--- config.mk ---
export PLATFORM = asap7
export DESIGN_NAME = mod_mul
export DESIGN_NICKNAME = d
export VERILOG_FILES = /design/src/rtl/fp16_pkg.sv /design/src/rtl/fp16_round_pack.sv /design/src/rtl/mod_mul.sv
export SDC_FILE = /design/constraint.sdc
export NUM_CORES = 1
export LEC_CHECK = 0
export ABC_AREA = 1
export BUFFER_PORTS_ARGS = -buffer_cell BUFx2_ASAP7_75t_R
export CORE_ASPECT_RATIO = 2
export CORE_UTILIZATION = 35
export CORNER = WC
export CTS_CLUSTER_SIZE = 20
export DETAILED_ROUTE_END_ITERATION = 10
export PLACE_DENSITY_LB_ADDON = 0.15
export REMOVE_ABC_BUFFERS = 1
export SYNTH_ARGS = -nofsm -noshare
export SYNTH_HDL_FRONTEND = slang
export SYNTH_SLANG_ARGS = --single-unit
--- constraint.sdc ---
# times in ps, capacitances in fF
create_clock -name clk -period 2290 [get_ports clk]
set_input_delay 229 -clock clk [delete_from_list [all_inputs] [get_ports clk]]
set_output_delay 229 -clock clk [all_outputs]
set_load 2 [all_outputs]
--- src/rtl/fp16_pkg.sv ---
// Shared fp16 definitions for the multiplier and adder datapath.
// Stage structures carry operands between pipeline registers.
package fp16_pkg;

  localparam int EXP_W     = 5;
  localparam int MAN_W     = 10;
  localparam int BIAS      = 15;
  localparam int EXP_MAX   = 31;
  localparam int EXP_SUM_W = 7;
  localparam int PROD_W    = 2 * (MAN_W + 1);

  localparam logic [15:0] FP16_QNAN = 16'h7E00;
  localparam logic [15:0] FP16_INF  = 16'h7C00;

  typedef struct packed {
    logic             sign;
    logic [EXP_W-1:0] exp;
    logic [MAN_W-1:0] man;
    logic             is_zero;
    logic             is_inf;
    logic             is_nan;
  } fp16_unpacked_t;

  // Special-result class decided in the first stage and carried to packing.
  typedef enum logic [1:0] {
    SPC_NONE = 2'd0,
    SPC_QNAN = 2'd1,
    SPC_INF  = 2'd2,
    SPC_ZERO = 2'd3
  } fp16_special_e;

  typedef struct packed {
    logic                 sign;
    fp16_special_e        special;
    logic [EXP_SUM_W-1:0] exp;
    logic [PROD_W-1:0]    prod;
  } mul_s1_t;

  typedef struct packed {
    logic                 sign;
    fp16_special_e        special;
    logic [EXP_SUM_W-1:0] exp;
    logic [MAN_W-1:0]     man;
    logic                 guard;
    logic                 sticky;
  } mul_s2_t;

  // Subnormal encodings (exp == 0) are treated as zero.
  function automatic fp16_unpacked_t fp16_unpack(input logic [15:0] v);
    fp16_unpacked_t u;
    u.sign    = v[15];
    u.exp     = v[14:10];
    u.man     = v[9:0];
    u.is_zero = (v[14:10] == '0);
    u.is_inf  = (v[14:10] == '1) && (v[9:0] == '0);
    u.is_nan  = (v[14:10] == '1) && (v[9:0] != '0);
    return u;
  endfunction

endpackage

--- src/rtl/fp16_round_pack.sv ---
// Final multiplier stage logic: rounding, range limiting, special select, packing.
// Build option MUL_ROUND_EN selects round-to-nearest-even; otherwise truncation.
import fp16_pkg::*;

module fp16_round_pack (
  input  logic                 i_sign,
  input  fp16_special_e        i_special,
  input  logic [EXP_SUM_W-1:0] i_exp,
  input  logic [MAN_W-1:0]     i_man,
  input  logic                 i_guard,
  input  logic                 i_sticky,
  output logic [15:0]          o_result
);

  localparam logic signed [EXP_SUM_W-1:0] EXP_MAX_S = EXP_SUM_W'(EXP_MAX);

  logic                        w_inc;
  logic [MAN_W:0]              w_man_sum;
  logic                        w_carry;
  logic signed [EXP_SUM_W-1:0] w_exp_fin;
  logic [MAN_W-1:0]            w_man_fin;

`ifdef MUL_ROUND_EN
  assign w_inc = i_guard & (i_sticky | i_man[0]);
`else
  logic w_unused_rnd;
  assign w_unused_rnd = i_guard ^ i_sticky;
  assign w_inc        = 1'b0;
`endif

  // A rounding carry out of the mantissa renormalises to 1.0 x 2^(exp+1).
  assign w_man_sum = {1'b0, i_man} + {{MAN_W{1'b0}}, w_inc};
  assign w_carry   = w_man_sum[MAN_W];
  assign w_exp_fin = $signed(i_exp) + $signed({{(EXP_SUM_W-1){1'b0}}, w_carry});
  assign w_man_fin = w_carry ? '0 : w_man_sum[MAN_W-1:0];

  always_comb begin
    o_result = '0;
    case (i_special)
      SPC_QNAN: o_result = FP16_QNAN;
      SPC_INF:  o_result = {i_sign, FP16_INF[14:0]};
      SPC_ZERO: o_result = {i_sign, 15'h0000};
      default: begin
        if (w_exp_fin >= EXP_MAX_S) begin
          o_result = {i_sign, FP16_INF[14:0]};
        end else if (w_exp_fin <= $signed(EXP_SUM_W'(0))) begin
          o_result = {i_sign, 15'h0000};
        end else begin
          o_result = {i_sign, w_exp_fin[EXP_W-1:0], w_man_fin};
        end
      end
    endcase
  end

endmodule

--- src/rtl/mod_mul.sv ---
// Three-stage pipelined fp16 multiplier: unpack/multiply, normalise, round/pack.
// Rounding mode selected by the MUL_ROUND_EN macro (see fp16_round_pack).
import fp16_pkg::*;

module mod_mul (
  input  logic        clk,
  input  logic        rst,
  input  logic [15:0] in_A,
  input  logic [15:0] in_B,
  input  logic        in_En,
  output logic [15:0] out_Out,
  output logic        out_Ready
);

  // Handshake: in_En qualifies in_A/in_B on every rising edge (no backpressure);
  // out_Ready is high for exactly one cycle per accepted pair, 3 edges later, in order.

  fp16_unpacked_t              w_a;
  fp16_unpacked_t              w_b;
  mul_s1_t                     w_s1_next;
  mul_s2_t                     w_s2_next;
  logic [15:0]                 w_result;
  logic signed [EXP_SUM_W-1:0] w_exp_sum;

  mul_s1_t     r_s1;
  logic        r_s1_valid;
  mul_s2_t     r_s2;
  logic        r_s2_valid;
  logic [15:0] r_out;
  logic        r_ready;

  assign w_a = fp16_unpack(in_A);
  assign w_b = fp16_unpack(in_B);

  assign w_exp_sum = $signed({2'b00, w_a.exp}) + $signed({2'b00, w_b.exp})
                   - $signed(EXP_SUM_W'(BIAS));

  // Stage 1: sign, biased exponent sum, 11x11 significand product, class.
  always_comb begin
    w_s1_next.sign    = w_a.sign ^ w_b.sign;
    w_s1_next.exp     = w_exp_sum;
    w_s1_next.prod    = PROD_W'({1'b1, w_a.man}) * PROD_W'({1'b1, w_b.man});
    w_s1_next.special = SPC_NONE;
    if (w_a.is_nan || w_b.is_nan ||
        (w_a.is_inf && w_b.is_zero) || (w_a.is_zero && w_b.is_inf)) begin
      w_s1_next.special = SPC_QNAN;
    end else if (w_a.is_inf || w_b.is_inf) begin
      w_s1_next.special = SPC_INF;
    end else if (w_a.is_zero || w_b.is_zero) begin
      w_s1_next.special = SPC_ZERO;
    end
  end

  // Stage 2: product lies in [1,4); shift by one when it reached [2,4).
  always_comb begin
    w_s2_next.sign    = r_s1.sign;
    w_s2_next.special = r_s1.special;
    if (r_s1.prod[PROD_W-1]) begin
      w_s2_next.exp    = r_s1.exp + EXP_SUM_W'(1);
      w_s2_next.man    = r_s1.prod[PROD_W-2 -: MAN_W];
      w_s2_next.guard  = r_s1.prod[PROD_W-2-MAN_W];
      w_s2_next.sticky = |r_s1.prod[PROD_W-3-MAN_W:0];
    end else begin
      w_s2_next.exp    = r_s1.exp;
      w_s2_next.man    = r_s1.prod[PROD_W-3 -: MAN_W];
      w_s2_next.guard  = r_s1.prod[MAN_W-1];
      w_s2_next.sticky = |r_s1.prod[MAN_W-2:0];
    end
  end

  fp16_round_pack u_round_pack (
    .i_sign    (r_s2.sign),
    .i_special (r_s2.special),
    .i_exp     (r_s2.exp),
    .i_man     (r_s2.man),
    .i_guard   (r_s2.guard),
    .i_sticky  (r_s2.sticky),
    .o_result  (w_result)
  );

  always_ff @(posedge clk or posedge rst) begin
    if (rst) begin
      r_s1       <= '0;
      r_s1_valid <= 1'b0;
      r_s2       <= '0;
      r_s2_valid <= 1'b0;
      r_out      <= '0;
      r_ready    <= 1'b0;
    end else begin
      r_s1_valid <= in_En;
      r_s2_valid <= r_s1_valid;
      r_ready    <= r_s2_valid;
      if (in_En) begin
        r_s1 <= w_s1_next;
      end
      if (r_s1_valid) begin
        r_s2 <= w_s2_next;
      end
      // out_Out only changes when a new product is presented.
      if (r_s2_valid) begin
        r_out <= w_result;
      end
    end
  end

  assign out_Out   = r_out;
  assign out_Ready = r_ready;

endmodule

--- asap7_excerpts/config.mk ---
# From asap7/config.mk (excerpt)
# A value set with ?= is a default, which the design's own settings replace.
export DONT_USE_CELLS          = *x1p*_ASAP7* *xp*_ASAP7*
export DONT_USE_CELLS          += SDF* ICG*
export IO_PLACER_H             ?= M4
export IO_PLACER_V             ?= M5
export PLACE_DENSITY ?= 0.60
export MIN_ROUTING_LAYER       ?= M2
export MIN_CLK_ROUTING_LAYER   ?= M4
export MAX_ROUTING_LAYER       ?= M7
--- asap7_excerpts/tech.lef ---
# From asap7/lef/asap7_tech_1x_201209.lef (excerpt)
LAYER M1
  TYPE ROUTING ;
  DIRECTION VERTICAL ;
  PITCH 0.036 ;
  WIDTH 0.018 ;
END M1
LAYER M2
  TYPE ROUTING ;
  DIRECTION HORIZONTAL ;
  WIDTH 0.018 ;
  PITCH 0.045 0.036 ;
END M2
LAYER M3
  TYPE ROUTING ;
  DIRECTION VERTICAL ;
  PITCH 0.036 ;
  WIDTH 0.018 ;
END M3
LAYER M4
  TYPE ROUTING ;
  DIRECTION HORIZONTAL ;
  PITCH 0.048 ;
  WIDTH 0.024 ;
END M4
LAYER M5
  TYPE ROUTING ;
  DIRECTION VERTICAL ;
  PITCH 0.048 ;
  WIDTH 0.024 ;
END M5
LAYER M6
  TYPE ROUTING ;
  DIRECTION HORIZONTAL ;
  PITCH 0.064 ;
  WIDTH 0.032 ;
END M6
LAYER M7
  TYPE ROUTING ;
  DIRECTION VERTICAL ;
  PITCH 0.064 ;
  WIDTH 0.032 ;
  TYPE ROUTING ;
  DIRECTION VERTICAL ;
END M7
# From asap7/lef/asap7sc7p5t_28_R_1x_220121a.lef (excerpt)
SITE asap7sc7p5t
  CLASS CORE ;
  SIZE 0.054 BY 0.270 ;
END asap7sc7p5t
--- asap7_excerpts/setRC.tcl ---
# From asap7/setRC.tcl (excerpt)
# Resistance in kohm and capacitance in fF, per um of wire. Final timing uses extracted values instead.
set_layer_rc -layer M2 -resistance 4.62311E-02 -capacitance 1.84542E-01
set_layer_rc -layer M3 -resistance 3.63251E-02 -capacitance 1.53955E-01
set_layer_rc -layer M4 -resistance 2.03083E-02 -capacitance 1.89434E-01
set_layer_rc -layer M5 -resistance 1.93005E-02 -capacitance 1.71593E-01
set_layer_rc -layer M6 -resistance 1.18619E-02 -capacitance 1.76146E-01
set_layer_rc -layer M7 -resistance 1.25311E-02 -capacitance 1.47030E-01
set_wire_rc -signal -resistance 3.23151E-02 -capacitance 1.73323E-01
set_wire_rc -clock -resistance 5.13971E-02 -capacitance 1.44549E-01
--- asap7_excerpts/cells.lib ---
/* Parts of the Liberty data used for synthesis and timing (excerpt, values as in the source).
   Cells: for some kinds of gate, the type with the most instances after synthesis (run 1). Some
   cells of the worst setup path after layout (run 1) are included. Some of that path's arcs have
   their delay table, in full. Where several tables fit an arc's edges, the slowest sets its delay;
   tables that set no delay on this path are left out. Further tables are examples, with their first
   few index points only. Units and nominal conditions, the same in each file, are given once.
   Everything else is left out. */
/* asap7/lib/NLDM/asap7sc7p5t_INVBUF_RVT_SS_nldm_220122.lib.gz */
library (asap7sc7p5t_INVBUF_RVT_SS_nldm_211120) {
  delay_model : table_lookup;
  capacitive_load_unit (1,ff);
  leakage_power_unit : "1pW";
  time_unit : "1ps";
  voltage_unit : "1V";
  nom_temperature : 100;
  nom_voltage : 0.63;
  operating_conditions (PVT_0P63V_100C) {
    process : 1;
    temperature : 100;
    voltage : 0.63;
  }
  cell (INVx1_ASAP7_75t_R) {
    area : 0.04374;
    leakage_power () {
      value : 707.158;
    }
    pin (Y) {
      direction : output;
      function : "!A";
    }
    pin (A) {
      direction : input;
      capacitance : 0.578766;
    }
  }
}
/* asap7/lib/NLDM/asap7sc7p5t_OA_RVT_SS_nldm_211120.lib.gz */
library (asap7sc7p5t_OA_RVT_SS_nldm_211120) {
  lu_table_template (delay_template_7x7_x1) {
    variable_1 : input_net_transition;
    variable_2 : total_output_net_capacitance;
  }
  cell (OAI21x1_ASAP7_75t_R) {
    area : 0.11664;
    pin (Y) {
      direction : output;
      function : "(!A1 * !A2) + (!B)";
      timing () {
        related_pin : "B";
        timing_sense : negative_unate;
        timing_type : combinational;
        when : "(!A1 * A2)";
        cell_rise (delay_template_7x7_x1) {
          index_1 ("5, 10, 20, 40, 80, 160, 320");
          index_2 ("0.72, 1.44, 2.88, 5.76, 11.52, 23.04, 46.08");
          values ( \
            "8.19309, 10.6471, 15.4318, 24.8415, 43.4322, 80.3532, 154.138", \
            "10.0021, 12.4443, 17.2734, 26.6699, 45.2691, 82.1106, 155.905", \
            "13.127, 16.0985, 20.9088, 30.3401, 48.9148, 85.7386, 159.617", \
            "17.3281, 21.4782, 27.9025, 37.7898, 56.5249, 93.3597, 166.807", \
            "22.5273, 28.4069, 37.5461, 51.2348, 71.7405, 108.416, 181.954", \
            "29.4795, 37.3772, 49.853, 68.9782, 97.3954, 139.059, 212.137", \
            "37.8437, 48.1842, 65.2948, 91.8773, 131.752, 189.849, 273.82" \
          );
        }
      }
    }
    pin (A1) {
      direction : input;
      capacitance : 1.02824;
    }
    pin (A2) {
      direction : input;
      capacitance : 0.874367;
    }
    pin (B) {
      direction : input;
      capacitance : 1.16756;
    }
  }
}
/* asap7/lib/NLDM/asap7sc7p5t_SIMPLE_RVT_SS_nldm_211120.lib.gz */
library (asap7sc7p5t_SIMPLE_RVT_SS_nldm_211120) {
  lu_table_template (delay_template_7x7_x1) {
    variable_1 : input_net_transition;
    variable_2 : total_output_net_capacitance;
  }
  power_lut_template (power_template_7x7_x1) {
    variable_1 : input_transition_time;
    variable_2 : total_output_net_capacitance;
  }
  cell (AND2x2_ASAP7_75t_R) {
    area : 0.08748;
    leakage_power () {
      value : 2258.46;
    }
    pin (Y) {
      direction : output;
      function : "(A * B)";
      timing () {
        related_pin : "A";
        timing_sense : positive_unate;
        timing_type : combinational;
        cell_fall (delay_template_7x7_x1) {
          index_1 ("5, 10, 20, 40, 80, 160, 320");
          index_2 ("1.44, 2.88, 5.76, 11.52, 23.04, 46.08, 92.16");
          values ( \
            "29.7527, 34.4868, 42.5076, 57.0719, 85.2622, 141.189, 252.828", \
            "31.3607, 36.1011, 44.1189, 58.6922, 86.8876, 142.822, 254.451", \
            "34.9035, 39.6551, 47.6741, 62.2518, 90.4581, 146.419, 258.05", \
            "42.3114, 47.0452, 55.0957, 69.66, 97.8873, 153.835, 265.47", \
            "54.4402, 59.4088, 67.629, 82.23, 110.448, 166.352, 277.993", \
            "70.7507, 76.2048, 84.874, 99.809, 128.063, 183.918, 295.538", \
            "92.7815, 98.9218, 108.398, 123.932, 152.463, 208.434, 320.044" \
          );
        }
      }
    }
    pin (A) {
      direction : input;
      capacitance : 0.447496;
    }
    pin (B) {
      direction : input;
      capacitance : 0.490388;
    }
  }
  cell (FAx1_ASAP7_75t_R) {
    area : 0.20412;
    leakage_power () {
      value : 2874.07;
    }
    pin (CON) {
      direction : output;
      function : "(!A * !B) + (!A * !CI) + (!B * !CI)";
      internal_power () {
        related_pin : "CI";
        when : "(!A * B)";
        rise_power (power_template_7x7_x1) {
          index_1 ("5, 10, 20");
          index_2 ("0.72, 1.44, 2.88");
          values ( \
            "0.164031, 0.164615, 0.165384", \
            "0.163031, 0.16404, 0.165001", \
            "0.160491, 0.161748, 0.163279" \
          );
        }
      }
    }
    pin (SN) {
      direction : output;
      function : "(A * B * !CI) + (A * !B * CI) + (!A * B * CI) + (!A * !B * !CI)";
    }
    pin (A) {
      direction : input;
      capacitance : 1.68142;
    }
    pin (B) {
      direction : input;
      capacitance : 1.83977;
    }
    pin (CI) {
      direction : input;
      capacitance : 1.3961;
    }
  }
  cell (XOR2x2_ASAP7_75t_R) {
    area : 0.16038;
    leakage_power () {
      value : 3291.53;
    }
    pin (Y) {
      direction : output;
      function : "(A * !B) + (!A * B)";
      internal_power () {
        related_pin : "B";
        when : "!A";
        rise_power (power_template_7x7_x1) {
          index_1 ("5, 10, 20");
          index_2 ("1.44, 2.88");
          values ( \
            "0.156537, 0.161325", \
            "0.155576, 0.160171", \
            "0.154277, 0.158689" \
          );
        }
      }
    }
    pin (A) {
      direction : input;
      capacitance : 0.847255;
    }
    pin (B) {
      direction : input;
      capacitance : 0.901156;
    }
  }
}
## Yosys cells after proc, flatten, opt, wreduce, memory -nomap -nowiden

Index checks and enable logic that the tools add are counted.

| cells by class | value |
|---|---|
| $add $sub $neg | 3 |
| multiply operators | 1 |
| magnitude comparators | 2 |
| equal/unequal tests | 5 |
| mux-type cells | 7 |
| bitwise gates (word level) | 1 |
| reductions and logical operators | 19 |

Operator list:

| kind | number |
|---|---|
| 16-bit one-hot mux with 3 select lines | 1 |
| 15-bit 2-to-1 mux | 2 |
| 11-bit by 11-bit multiplier with 22-bit output | 1 |
| 10-bit logical NOT | 2 |
| 10-bit nonzero test | 2 |
| 19-bit 2-to-1 mux | 1 |
| 5-bit == test (second input constant) | 2 |
| 5-bit logical NOT | 2 |
| 10-bit OR reduction | 1 |
| 9-bit OR reduction | 1 |
| 7-bit by 1-bit adder with 7-bit output (second input constant) | 1 |
| 7-bit by 6-bit greater-or-equal comparator with 1-bit output (second input constant) | 1 |
| 7-bit by 1-bit less-or-equal comparator with 1-bit output (second input constant) | 1 |
| 6-bit by 4-bit subtractor with 7-bit output (second input constant) | 1 |
| 5-bit by 5-bit adder with 6-bit output | 1 |
| 1-bit logical AND | 6 |
| 2-bit 2-to-1 mux | 3 |
| 1-bit logical OR | 5 |
| 2-bit == test (second input constant) | 2 |
| 2-bit by 1-bit == test with 1-bit output (second input constant) | 1 |
| 1-bit bitwise XOR | 1 |

| storage, ports and cells | value |
|---|---|
| register bits | 71 |
| bits of input ports | 35 |
| output and inout bits | 17 |
| logic and storage cells | 50 |

## Depth between registers and ports, before layout

Gate-level depths: netlist (run 1).

| logic depth | value |
|---|---|
| word-level depth | 6 |
| gate-level depth with buffers | 23 |
| depth with buffers taken out | 21 |

## Modules after synthesis

A second synthesis (run 1) with hierarchy kept.

| second synthesis, totals | value |
|---|---|
| cell total of the unflattened synthesis | 950 |
| area, all modules | 114.220 um2 |

Modules (own cells, without submodules):

| module | instances | cells each | area an instance (um2) | seq. area each (um2) |
|---|---|---|---|---|
| mod_mul | 1 | 895 | 109.423 | 27.673 |
| fp16_round_pack | 1 | 55 | 4.797 | 0.000 |

## Worst setup path after synthesis (run 1)

Ideal clock, no wire load.

| timing | value |
|---|---|
| kind | in2reg |
| start point | input port in_B[8] |
| end point | register r_s1[18] (netlist name) |
| library setup time | 37.1 ps |
| arrival | 1,146.9 ps |
| slack | 1,106.0 ps |
| stages on the path | 18 |
| buffers on the path | 2 |
| cell sequence | BUFx2 -> BUFx2 -> NAND2x1 -> FAx1 -> FAx1 -> INVx1 -> FAx1 -> FAx1 -> FAx1 -> XOR2x2 -> AND2x2 -> AND3x1 -> INVx1 -> AOI21x1 -> OAI21x1 -> NAND2x1 -> XOR2x2 -> AOI21x1 |

| between the ends | value |
|---|---|
| longest elaborated chain between the ends | 1 |

Ends and longest elaborated chain:

| item | line | source |
|---|---|---|
| start: declaration | mod_mul.sv:9 | `input logic [15:0] in_B,` |
| 11-bit by 11-bit multiplier with 22-bit output | mod_mul.sv:42 | `w_s1_next.prod = PROD_W'({1'b1, w_a.man}) * PROD_W'({1'b1, w_b.man});` |
| end signal: assignment | mod_mul.sv:94 | `r_s1 <= w_s1_next;` |
| end: declaration | mod_mul.sv:25 | `mul_s1_t r_s1;` |

No other way between the ends.
A chain may end at the register's enable or synchronous reset.

## Final worst setup path (run 1)

| timing | value |
|---|---|
| start point | input port in_B[8] |
| end point | register r_s1[20] (netlist name) |

The elaborated chain is that of the path after synthesis.

## The excerpt's cells in the synthesized netlist (run 1)

Instances and area:

| library cell | number | area (um2) |
|---|---|---|
| INVx1 | 172 | 7.523 |
| AND2x2 | 105 | 9.185 |
| FAx1 | 71 | 14.493 |
| XOR2x2 | 69 | 11.066 |
| OAI21x1 | 33 | 3.849 |
| other types (29) | 435 | 60.040 |
| all cells | 885 | 106.157 |

## Worst setup path after layout (run 1), arc by arc

Loads are pin plus wire capacitance. Wire resistance can move a delay away from a plain table lookup.

| start of the path | value |
|---|---|
| kind | in2reg |
| arrival at the input port | 229.0 ps |

Arc by arc:

| library cell | pins | transitions | wire delay to the input (ps) | input transition (ps) | fanout | load (fF) | cell delay (ps) | output arrival (ps) |
|---|---|---|---|---|---|---|---|---|
| BUFx2 | A to Y | fall to fall | 0.0 | 0.1 | 18 | 12.65 | 54.9 | 283.9 |
| AND2x2 | A to Y | fall to fall | 1.5 | 73.9 | 1 | 1.87 | 54.0 | 339.4 |
| FAx1 | B to CON | fall to rise | 0.1 | 19.6 | 5 | 4.66 | 86.2 | 425.7 |
| FAx1 | CON to SN | rise to fall | 0.0 | 165.1 | 1 | 1.51 | 55.7 | 481.4 |
| FAx1 | CI to CON | fall to rise | 0.1 | 78.5 | 5 | 5.56 | 112.5 | 594.1 |
| FAx1 | CON to SN | rise to fall | 0.0 | 190.6 | 1 | 1.49 | 58.5 | 652.5 |
| FAx1 | CI to CON | fall to rise | 0.1 | 78.9 | 5 | 5.42 | 111.1 | 763.8 |
| INVx1 | A to Y | rise to fall | 0.2 | 186.6 | 4 | 4.86 | 81.5 | 845.5 |
| OAI21x1 | B to Y | fall to rise | 0.5 | 97.8 | 3 | 3.75 | 44.7 | 890.7 |
| FAx1 | B to SN | rise to fall | 0.2 | 73.2 | 4 | 4.14 | 179.2 | 1,070.1 |
| NAND3x1 | C to Y | fall to rise | 0.5 | 162.2 | 2 | 2.71 | 84.7 | 1,155.2 |
| NOR3x1 | A to Y | rise to fall | 0.1 | 90.4 | 2 | 1.86 | 42.9 | 1,198.2 |
| INVx1 | A to Y | fall to rise | 0.1 | 42.0 | 1 | 0.98 | 22.9 | 1,221.2 |
| NOR2x1 | B to Y | rise to fall | 0.0 | 26.3 | 1 | 1.05 | 19.0 | 1,240.2 |
| OAI21x1 | A1 to Y | fall to rise | 0.1 | 27.1 | 1 | 1.01 | 23.5 | 1,263.8 |
| NAND2x1 | A to Y | rise to fall | 0.1 | 29.0 | 1 | 0.95 | 17.5 | 1,281.3 |
| AOI21x1 | A2 to Y | fall to rise | 0.1 | 19.3 | 1 | 0.59 | 17.8 | 1,299.2 |

| end of the path | value |
|---|---|
| arrival | 1,299.2 ps |
| required time | 2,331.5 ps |
| slack | 1,032.3 ps |

==> results of run 1 <==
-- kinds of logic (layout without fill, tap and decap cells) --
kind of cell | Yosys count | after routing | synth area share
AOI/OAI and AO/OA | 164 | 164 | 0.173
xor gates and xnor gates | 80 | 80 | 0.121
adders and majority gates | 77 | 77 | 0.144
buffers and inverters | 223 | 244 | 0.106
DFF | 61 | 61 | 0.218
other | 1 | 61 | 0.000412
and+or+nand+nor | 279 | 279 | 0.238
-- sequential cells by signal (all words and copies together), names as in the netlist --
name	cells
r_s1	22
out_Out	16
r_s1_valid	1
out_Ready	1
r_s2_valid	1
r_s2	20
-- Yosys cell counts --
library cell	count
NAND2x2	1
BUFx2	51
FAx1	71
XOR2x1	1
AOI21x1	25
XOR2x2	69
OR2x2	7
AND3x1	14
NOR2x1	69
AOI22x1	19
NOR2x2	1
OR5x1	3
NAND2x1	55
OA211x2	1
AND2x2	105
AO21x1	42
AO22x1	3
AOI211x1	1
MAJx2	6
AND5x1	4
OAI21x1	33
DFFASRHQNx1	61
TIEHIx1	1
NOR3x1	2
AND4x1	2
AO32x1	15
OR3x1	9
XNOR2x2	10
OR4x1	2
OA22x2	1
INVx1	172
NAND3x1	5
OA21x2	22
OAI22x1	2
-- power groups by stage --
stage,clock network (uW),registers (uW),logic (uW)
floorplan,0,38.4,166
global placement,0,38.8,184
detailed placement,0,38.9,184
CTS,36.7,38.6,184
global route,37.8,39.2,193
finish,36.2,38.4,182
-- layout make-up --
type / count / area (sq um) / share of cell area
Multi-Input combinational cell: 600 / 71.7 / 0.607
Sequential cell: 61 / 23.1 / 0.196
Inverter: 172 / 7.55 / 0.0639
Tap cell: 180 / 5.25 / 0.0444
Timing Repair Buffer: 56 / 4.08 / 0.0346
Clock buffer: 14 / 3.54 / 0.0300
Tie cell: 61 / 2.67 / 0.0226
Clock inverter: 2 / 0.160 / 0.00136
-- metal layers --
| layer | vias up | routed length (um) | track usage |
|---|---|---|---|
| M2 | 3712 | 596 | 0.110 |
| M1 | 2668 | - | - |
| M5 | 0 | 37 | 0.0167 |
| M4 | 28 | 66 | 0.0122 |
| M7 | - | 0 | 0 |
| M6 | 0 | 0 | 0 |
| M3 | 129 | 1140 | 0.161 |
-- stage by stage --
| stage | total power, uW | utilization |
|---|---|---|
| 2_1_floorplan | 204 | - |
| 3_3_place_gp | 223 | 0.384 |
| 3_5_place_dp | 223 | 0.384 |
| 4_1_cts | 260 | 0.397 |
| 5_1_grt | 270 | 0.397 |
| 6_report | 257 | 0.397 |
-- worst paths after layout --
check                      depth (start not counted)                 start  slack, ps                endpoint
setup / recovery                                  15               in_B[8]       1032    r_s1[20]$_DFFE_PP0P_
hold / removal                                     1  r_s2[18]$_DFFE_PP0P_         81    r_s2[18]$_DFFE_PP0P_
setup reg to reg                                   7  r_s1[21]$_DFFE_PP0P_       1797    r_s2[17]$_DFFE_PP0P_
hold reg to reg                                    1  r_s2[18]$_DFFE_PP0P_         81    r_s2[18]$_DFFE_PP0P_
max in group asynchronous                          3                   rst       1926    r_s1[26]$_DFFE_PP0P_
min in group asynchronous                          2                   rst        173  out_Out[0]$_DFFE_PP0P_
==> flow_metrics.tcl, run 1 <==
set metrics [dict create \
    status "complete, no violations" \
    worstPathArrival_ps 1299 \
    critical-path-top-delay-family "adder cells" \
    grt_pass1_wl_um 3140 \
    setup_viol 0 \
    worstSetupPathType "in2reg" \
    grt_max_degree 36 \
    io_buffers 51 \
    antennaDiodeCount 0 \
    power.density_nw_per_um2 2170 \
    end_kind "flop" \
    maxSlewHeadroom 0.257 \
    grt_util_all_layers 0.0631 \
    internal_power_uw 148 \
    pin_count 52 \
    grt_overflow 0 \
    max_stage_delay_ps 179 \
    power_frac_comb 0.710 \
    hp-class "reg2reg" \
    clkTransAtPathRegs_ps 14 \
    die_area_sq_um 381 \
    cts_tree "done" \
    core_area_sq_um 298 \
    fillerInstances 1591 \
    p_clk_frac 0.141 \
    final_cell_mix "INVx1, AND2x2, FAx1, NOR2x1, XOR2x2" \
    cts_root_buf "BUFx8" \
    period_share 0.549 \
    area_growth_pct 11.3 \
    p_leak_uw 1.07 \
    cpMaxStageDelayCell "FAx1" \
    holdBufCountCts 0 \
    finalInstanceArea_sq_um 118 \
    fp.dieH_um 26.6 \
    firstDrtPassIters 3 \
    synth.yosys.seq_area_share 0.218 \
    grt_pass1_vias 6803 \
    synth_largest_area_cell "DFFASRHQNx1" \
    finalNonFillerCells 1146 \
    sequentialPowerShare 0.149 \
    power_switching_uw 108 \
    crit_path_frequent_cell "FAx1" \
    drv_cap 0 \
    routedWlPerCell_um 1.60 \
    dr.first_iter.drc_count 132 \
    fp.dieW_um 14.3 \
    p_sw_frac 0.421 \
    synth_area_leaders "DFFASRHQNx1, FAx1, XOR2x2" \
    nets 1067 \
    clock_latency_ps 85 \
    placed_cell_area_sq_um 114 \
    ys_ff_latch 61 \
    dp_cells 1130 \
    crit_fanout 18 \
    synthCells 885 \
    setup_ws_ps 1032 \
    synth_area_sq_um 106 \
    critPathRequiredTime_ps 2332 \
    holdWs_ps 81.0 \
    rsz0062_at_grt "no" \
    synth_warnings 1 \
    setup_tns_ps 0 \
    critPathBufInv 3 \
    crit_chain "BUFx2 -> AND2x2 -> FAx1 -> FAx1 -> FAx1 -> INVx1 -> OAI21x1 -> FAx1 -> NAND3x1 -> NOR3x1 -> INVx1 -> NOR2x1 -> OAI21x1 -> NAND2x1 -> AOI21x1" \
    clockBufferDepth 2 \
    hpwlAfterDp_um 1600 \
    cts_setup_buffers 0 \
    min_period_ps 1258 \
    synth_top_area_frac 0.218 \
    row_count 90 \
    synth_area_per_cell_sq_um 0.120 \
    dp_slack_ps 934 \
    final_common_cell "INVx1" \
    ant_nets 0 \
    cp-start-kind "input port" \
    ir_drop_mv 0.638 \
    tightest_slew_ps 238 \
    vias_per_cell 5.70 \
    place_congestion 0.548 \
    initial_core_util 0.356 \
    clock_skew_ps 5.41 \
    clock_sinks 61 \
    cts_buffers 9 \
    vias 6537 \
    fmax_ghz 0.795 \
    hold_viol_final 0 \
    wl_um 1840 \
    drive_gt1_frac 0.306 \
    htreeDepth 3 \
    maxSlewViolCount 0 \
    ys_types 34 \
    drc 0 \
    cts_resized 0 \
]
Power figures use the tool's default switching activity.
==> run 2, diff against run 1 <==
clock period = 1150 ps   (was 2290 ps; I/O delays follow)
==> run 2 against run 1 <==
Sequential power up 99%. Clock power increased by 97%. Via count increased by 1.3%. Register-to-register slack worse by 1100 ps. Non-clock buffer count up 19. Utilization rose by 0.46 points. Die area stayed put. Critical endpoint is now r_s1[18]$_DFFE_PP0P_. Largest cell class unchanged. Largest power group unchanged.
==> flow_metrics.tcl, run 2 (synthesized netlist as in run 1, its figures left out) <==
set metrics [dict create \
    clock_sinks 61 \
    cp-start-kind "input port" \
    critPathRequiredTime_ps 1191 \
    cts_resized 0 \
    final_common_cell "INVx1" \
    grt_max_degree 35 \
    dp_slack_ps 1.20 \
    initial_core_util 0.356 \
    min_period_ps 1044 \
    wl_um 1950 \
    clockBufferDepth 2 \
    nets 1086 \
    setup_tns_ps 0 \
    fillerInstances 1596 \
    vias_per_cell 5.69 \
    fp.dieW_um 14.3 \
    worstSetupPathType "in2reg" \
    core_area_sq_um 298 \
    cts_setup_buffers 0 \
    grt_util_all_layers 0.0664 \
    cpMaxStageDelayCell "FAx1" \
    cts_root_buf "BUFx8" \
    maxSlewViolCount 0 \
    dr.first_iter.drc_count 145 \
    ant_nets 0 \
    placed_cell_area_sq_um 116 \
    cts_tree "done" \
    clock_latency_ps 85 \
    fp.dieH_um 26.6 \
    hp-class "in2async" \
    routedWlPerCell_um 1.67 \
    finalInstanceArea_sq_um 119 \
    finalNonFillerCells 1165 \
    max_stage_delay_ps 133 \
    firstDrtPassIters 4 \
    final_cell_mix "INVx1, AND2x2, BUFx2, FAx1" \
    startpoint "in_A[2]" \
    area_growth_pct 12.6 \
    multi_input_area_sq_um 71.7 \
    htreeDepth 3 \
    ir_drop_mv 1.32 \
    row_count 90 \
    io_buffers 51 \
    largest_reg_flops 22 \
    drive_gt1_frac 0.320 \
    crit_fanout 7 \
    holdBufCountCts 0 \
    end_kind "flop" \
    cts_buffers 9 \
    register_area_sq_um 23.1 \
    clock_skew_ps 5.27 \
    crit_chain "BUFx2 -> NAND2x1 -> FAx1 -> FAx1 -> INVx1 -> FAx1 -> FAx1 -> FAx1 -> XOR2x2 -> AND2x2 -> AND3x1 -> INVx1 -> AOI21x1 -> OAI21x1 -> NAND2x1 -> XOR2x2 -> AOI21x1" \
    grt_pass1_wl_um 3260 \
    rr_startpoint "r_s1[21]$_DFFE_PP0P_" \
    fmax_ghz 0.957 \
    antennaDiodeCount 0 \
    place_congestion 0.538 \
    hpwlAfterDp_um 1750 \
    maxSlewHeadroom 0.359 \
    clkTransAtPathRegs_ps 15 \
    rsz0062_at_grt "no" \
    crit_path_frequent_cell "FAx1" \
    grt_pass1_vias 6889 \
    setup_ws_ps 106 \
    p_leak_uw 1.09 \
    top_register "r_s1" \
    grt_overflow 0 \
    drv_cap 0 \
    period_share 0.908 \
    hold_viol_final 0 \
    reg2reg_depth 7 \
    dp_cells 1149 \
    vias 6624 \
    worstPathArrival_ps 1086 \
    pin_count 52 \
    setup_viol 0 \
    die_area_sq_um 381 \
    status "complete, no violations" \
    drc 0 \
    power.density_nw_per_um2 4310 \
    tightest_slew_ps 205 \
]
-- run 2: changes by cell type in the layout (fill, tap and decap cells not counted) --
cell / delta
INVx5: +1
BUFx2: +16
BUFx3: +2
BUFx8: -2
BUFx10: +1
INVx3: +1
-- run 2: worst paths after layout --
path / end / slack, ps
min reg2reg: out_Out[10]$_DFFE_PP0P_ / 83
min in group clk: r_s1[25]$_DFFE_PP0P_ / 71
max: r_s1[18]$_DFFE_PP0P_ / 106
max in group asynchronous: r_s1[24]$_DFFE_PP0P_ / 900
max reg2reg: r_s2[17]$_DFFE_PP0P_ / 656
min: out_Out[0]$_DFFE_PP0P_ / 69
-- run 2: critical path: cells and delay by family --
family	cells	cell delay, ps
XOR/XNOR	2	118
buffers and inverters	3	91
AO/OA/AOI/OAI	3	66
adder cells (fa/ha/maj)	5	562
AND/OR/NAND/NOR	4	127
-- run 2: routing by layer --
layer,wire [um],vias up,global-route usage
M4,55,22,0.0114
M2,572,3767,0.106
M7,0,-,0
M5,37,0,0.0158
M1,-,2706,-
M3,1280,129,0.180
M6,0,0,0
-- run 2: cell type report --
cell class	instances	area share
Tap cell	180	0.0439
Clock buffer	12	0.0278
Tie cell	61	0.0223
Multi-Input combinational cell	600	0.600
Sequential cell	61	0.194
Inverter	172	0.0632
Timing Repair Buffer	75	0.0460
Clock inverter	4	0.00281
-- run 2: report_power, final --
part	switching, uW	total, uW	internal (uW)
logic	184	367	182
registers	11.7	76.3	64.4
clock network	22.7	71.3	48.5
total	218	514	295
-- run 2: metrics by stage --
stage          utilization  power (uW)  hold WS (ps)
6_report             0.401         514          68.9
3_5_place_dp         0.389         449          83.8
5_1_grt              0.401         542          67.9
4_1_cts              0.401         521          67.7
3_3_place_gp         0.389         447          83.0
2_1_floorplan            -         406          78.2
==> run 3, diff against run 2 <==
CELL_PAD_IN_SITES_DETAIL_PLACEMENT = 0   (was default)
CELL_PAD_IN_SITES_GLOBAL_PLACEMENT = 1   (was default)
CORE_ASPECT_RATIO = 0.9   (was 2)
GPL_TIMING_DRIVEN = 0   (was default)
==> run 3 against run 2 <==
Routed wire length is 7.7% lower. Setup slack worse by 34 ps. Sequential share of layout area is 0.69 points higher. Combinational power is 1% lower. Flip-flop and latch count stayed put. Sequential power hardly changed. Hold slack worse by 33 ps. Critical path depth is 1 lower. Final cell count is 6.7% lower. Cell area is 3.5% lower. Total power is 7.2% lower. Die area is 1.1% lower. Critical path type unchanged. Highest routed layer unchanged.
==> flow_metrics.tcl, run 3 (synthesized netlist as in run 1, its figures left out) <==
set metrics [dict create \
    grt_util_all_layers 0.0608 \
    cts_root_buf "BUFx4" \
    clock_latency_ps 89 \
    io_buffers 51 \
    htreeDepth 3 \
    clock_sinks 61 \
    antennaDiodeCount 0 \
    hpwlAfterDp_um 1530 \
    initial_core_util 0.358 \
    cts_tree "done" \
    final_cell_mix "INVx1, AND2x2, FAx1, NOR2x1, XOR2x2" \
    clockBufferDepth 2 \
    row_count 60 \
    period_share 0.937 \
    crit_fanout 18 \
    maxSlewViolCount 0 \
    status "complete, no violations" \
    p_leak_uw 1.05 \
    power.density_nw_per_um2 4140 \
    vias 6697 \
    clkTransAtPathRegs_ps 31 \
    area_growth_pct 8.68 \
    maxSlewHeadroom 0.303 \
    cts_buffers 9 \
    rsz0062_at_grt "no" \
    hold_viol_final 0 \
    finalNonFillerCells 1087 \
    fmax_ghz 0.928 \
    routedWlPerCell_um 1.65 \
    final_util 0.389 \
    ant_nets 0 \
    reg2reg_depth 7 \
    critPathRequiredTime_ps 1201 \
    worstSetupPathType "in2reg" \
    dr.first_iter.drc_count 173 \
    grt_pass1_vias 6485 \
    drive_gt1_frac 0.308 \
    top_register "r_s1" \
    wl_um 1800 \
    register_area_sq_um 23.1 \
    min_period_ps 1078 \
    fp.dieH_um 18.5 \
    cts_resized 0 \
    fillerInstances 1633 \
    drc 0 \
    dp_cells 1069 \
    fp.dieW_um 20.4 \
    grt_max_degree 31 \
    drv_cap 0 \
    end_kind "flop" \
    final_common_cell "INVx1" \
    grt_pass1_wl_um 3060 \
    hp-class "in2async" \
    cp-start-kind "input port" \
    holdBufCountCts 0 \
    setup_viol 0 \
    core_area_sq_um 297 \
    largest_reg_flops 22 \
    die_area_sq_um 377 \
    multi_input_area_sq_um 71.7 \
    vias_per_cell 6.16 \
    place_congestion 0.545 \
    pin_count 52 \
    firstDrtPassIters 2 \
    clock_skew_ps 5.72 \
    tightest_slew_ps 223 \
    ir_drop_mv 1.87 \
    power.total_uw 478 \
    nets 1069 \
    grt_overflow 0 \
    worstPathArrival_ps 1129 \
]
==> run 3: cell types whose count changed in the layout (fill, tap and decap cells not counted), moves of 2 or more <==
cell and delta:
INVx3 -2, BUFx2 -20, BUFx6f +4, BUFx4 +9
BUFx16f -7
==> run 3: path summary, 6_finish.rpt <==
check	from	to	slack (ps)
max	in_B[8]	r_s1[19]$_DFFE_PP0P_	72
min	rst	out_Out[14]$_DFFE_PP0P_	36
max reg2reg	r_s1[21]$_DFFE_PP0P_	r_s2[17]$_DFFE_PP0P_	658
min reg2reg	out_Out[10]$_DFFE_PP0P_	out_Out[10]$_DFFE_PP0P_	83
max in group asynchronous	rst	r_s1[14]$_DFFE_PP0P_	1028
min in group clk	out_Out[10]$_DFFE_PP0P_	out_Out[10]$_DFFE_PP0P_	83
==> run 3: critical path, stage by stage <==
cell,delay [ps]
BUFx2,57
AND2x2,56
FAx1,145
FAx1,173
FAx1,179
XOR2x2,70
AND2x2,37
NOR2x1,30
INVx1,36
OAI21x1,31
NAND2x1,47
NOR2x2,35
AOI21x1,24
OAI21x1,24
XOR2x1,44
AOI21x1,19
==> run 3: layout make-up <==
| type | count | area share |
|---|---|---|
| flip-flops and latches | 61 | 0.200 |
| multi-input cells | 600 | 0.622 |
| inverters | 172 | 0.0656 |
| repair buffers | 58 | 0.0431 |
| tie cells | 61 | 0.0231 |
| well taps | 120 | 0.0303 |
| clock buffers | 15 | 0.0155 |
==> run 3: per-layer routing <==
layer / routed length [um] / global-route usage / vias to the layer above
M2: 852 / 0.161 / 3825
M5: 49 / 0.0164 / 0
M7: 0 / 0 / -
M6: 0 / 0 / 0
M1: - / - / 2670
M3: 827 / 0.113 / 165
M4: 69 / 0.00844 / 37
==> run 3: metrics by stage <==
stage | setup TNS, ps | instance area [sq um] | worst slack (ps) | hold slack [ps]
final | 0 | 115 | 71.9 | 35.9
after global routing | 0 | 115 | 6.53 | 31.2
after CTS | 0 | 115 | 62.2 | 34.3
after global placement | -169 | 112 | -101 | 84.0
after floorplan | 0 | 105 | 86.8 | 78.2
after detailed placement | -192 | 113 | -108 | 85.0
==> run 3: report_power, final <==
part | switching, uW | internal, uW
sequential | 12.2 | 63.9
clock | 16.3 | 21.9
combinational | 182 | 181
total | 210 | 266
==> run 3: timing repair <==
item / in CTS / in global routing
endpoints found under the hold margin: 0 / 0
setup endpoints to repair: 1 / 0
setup buffers: 1 / 0
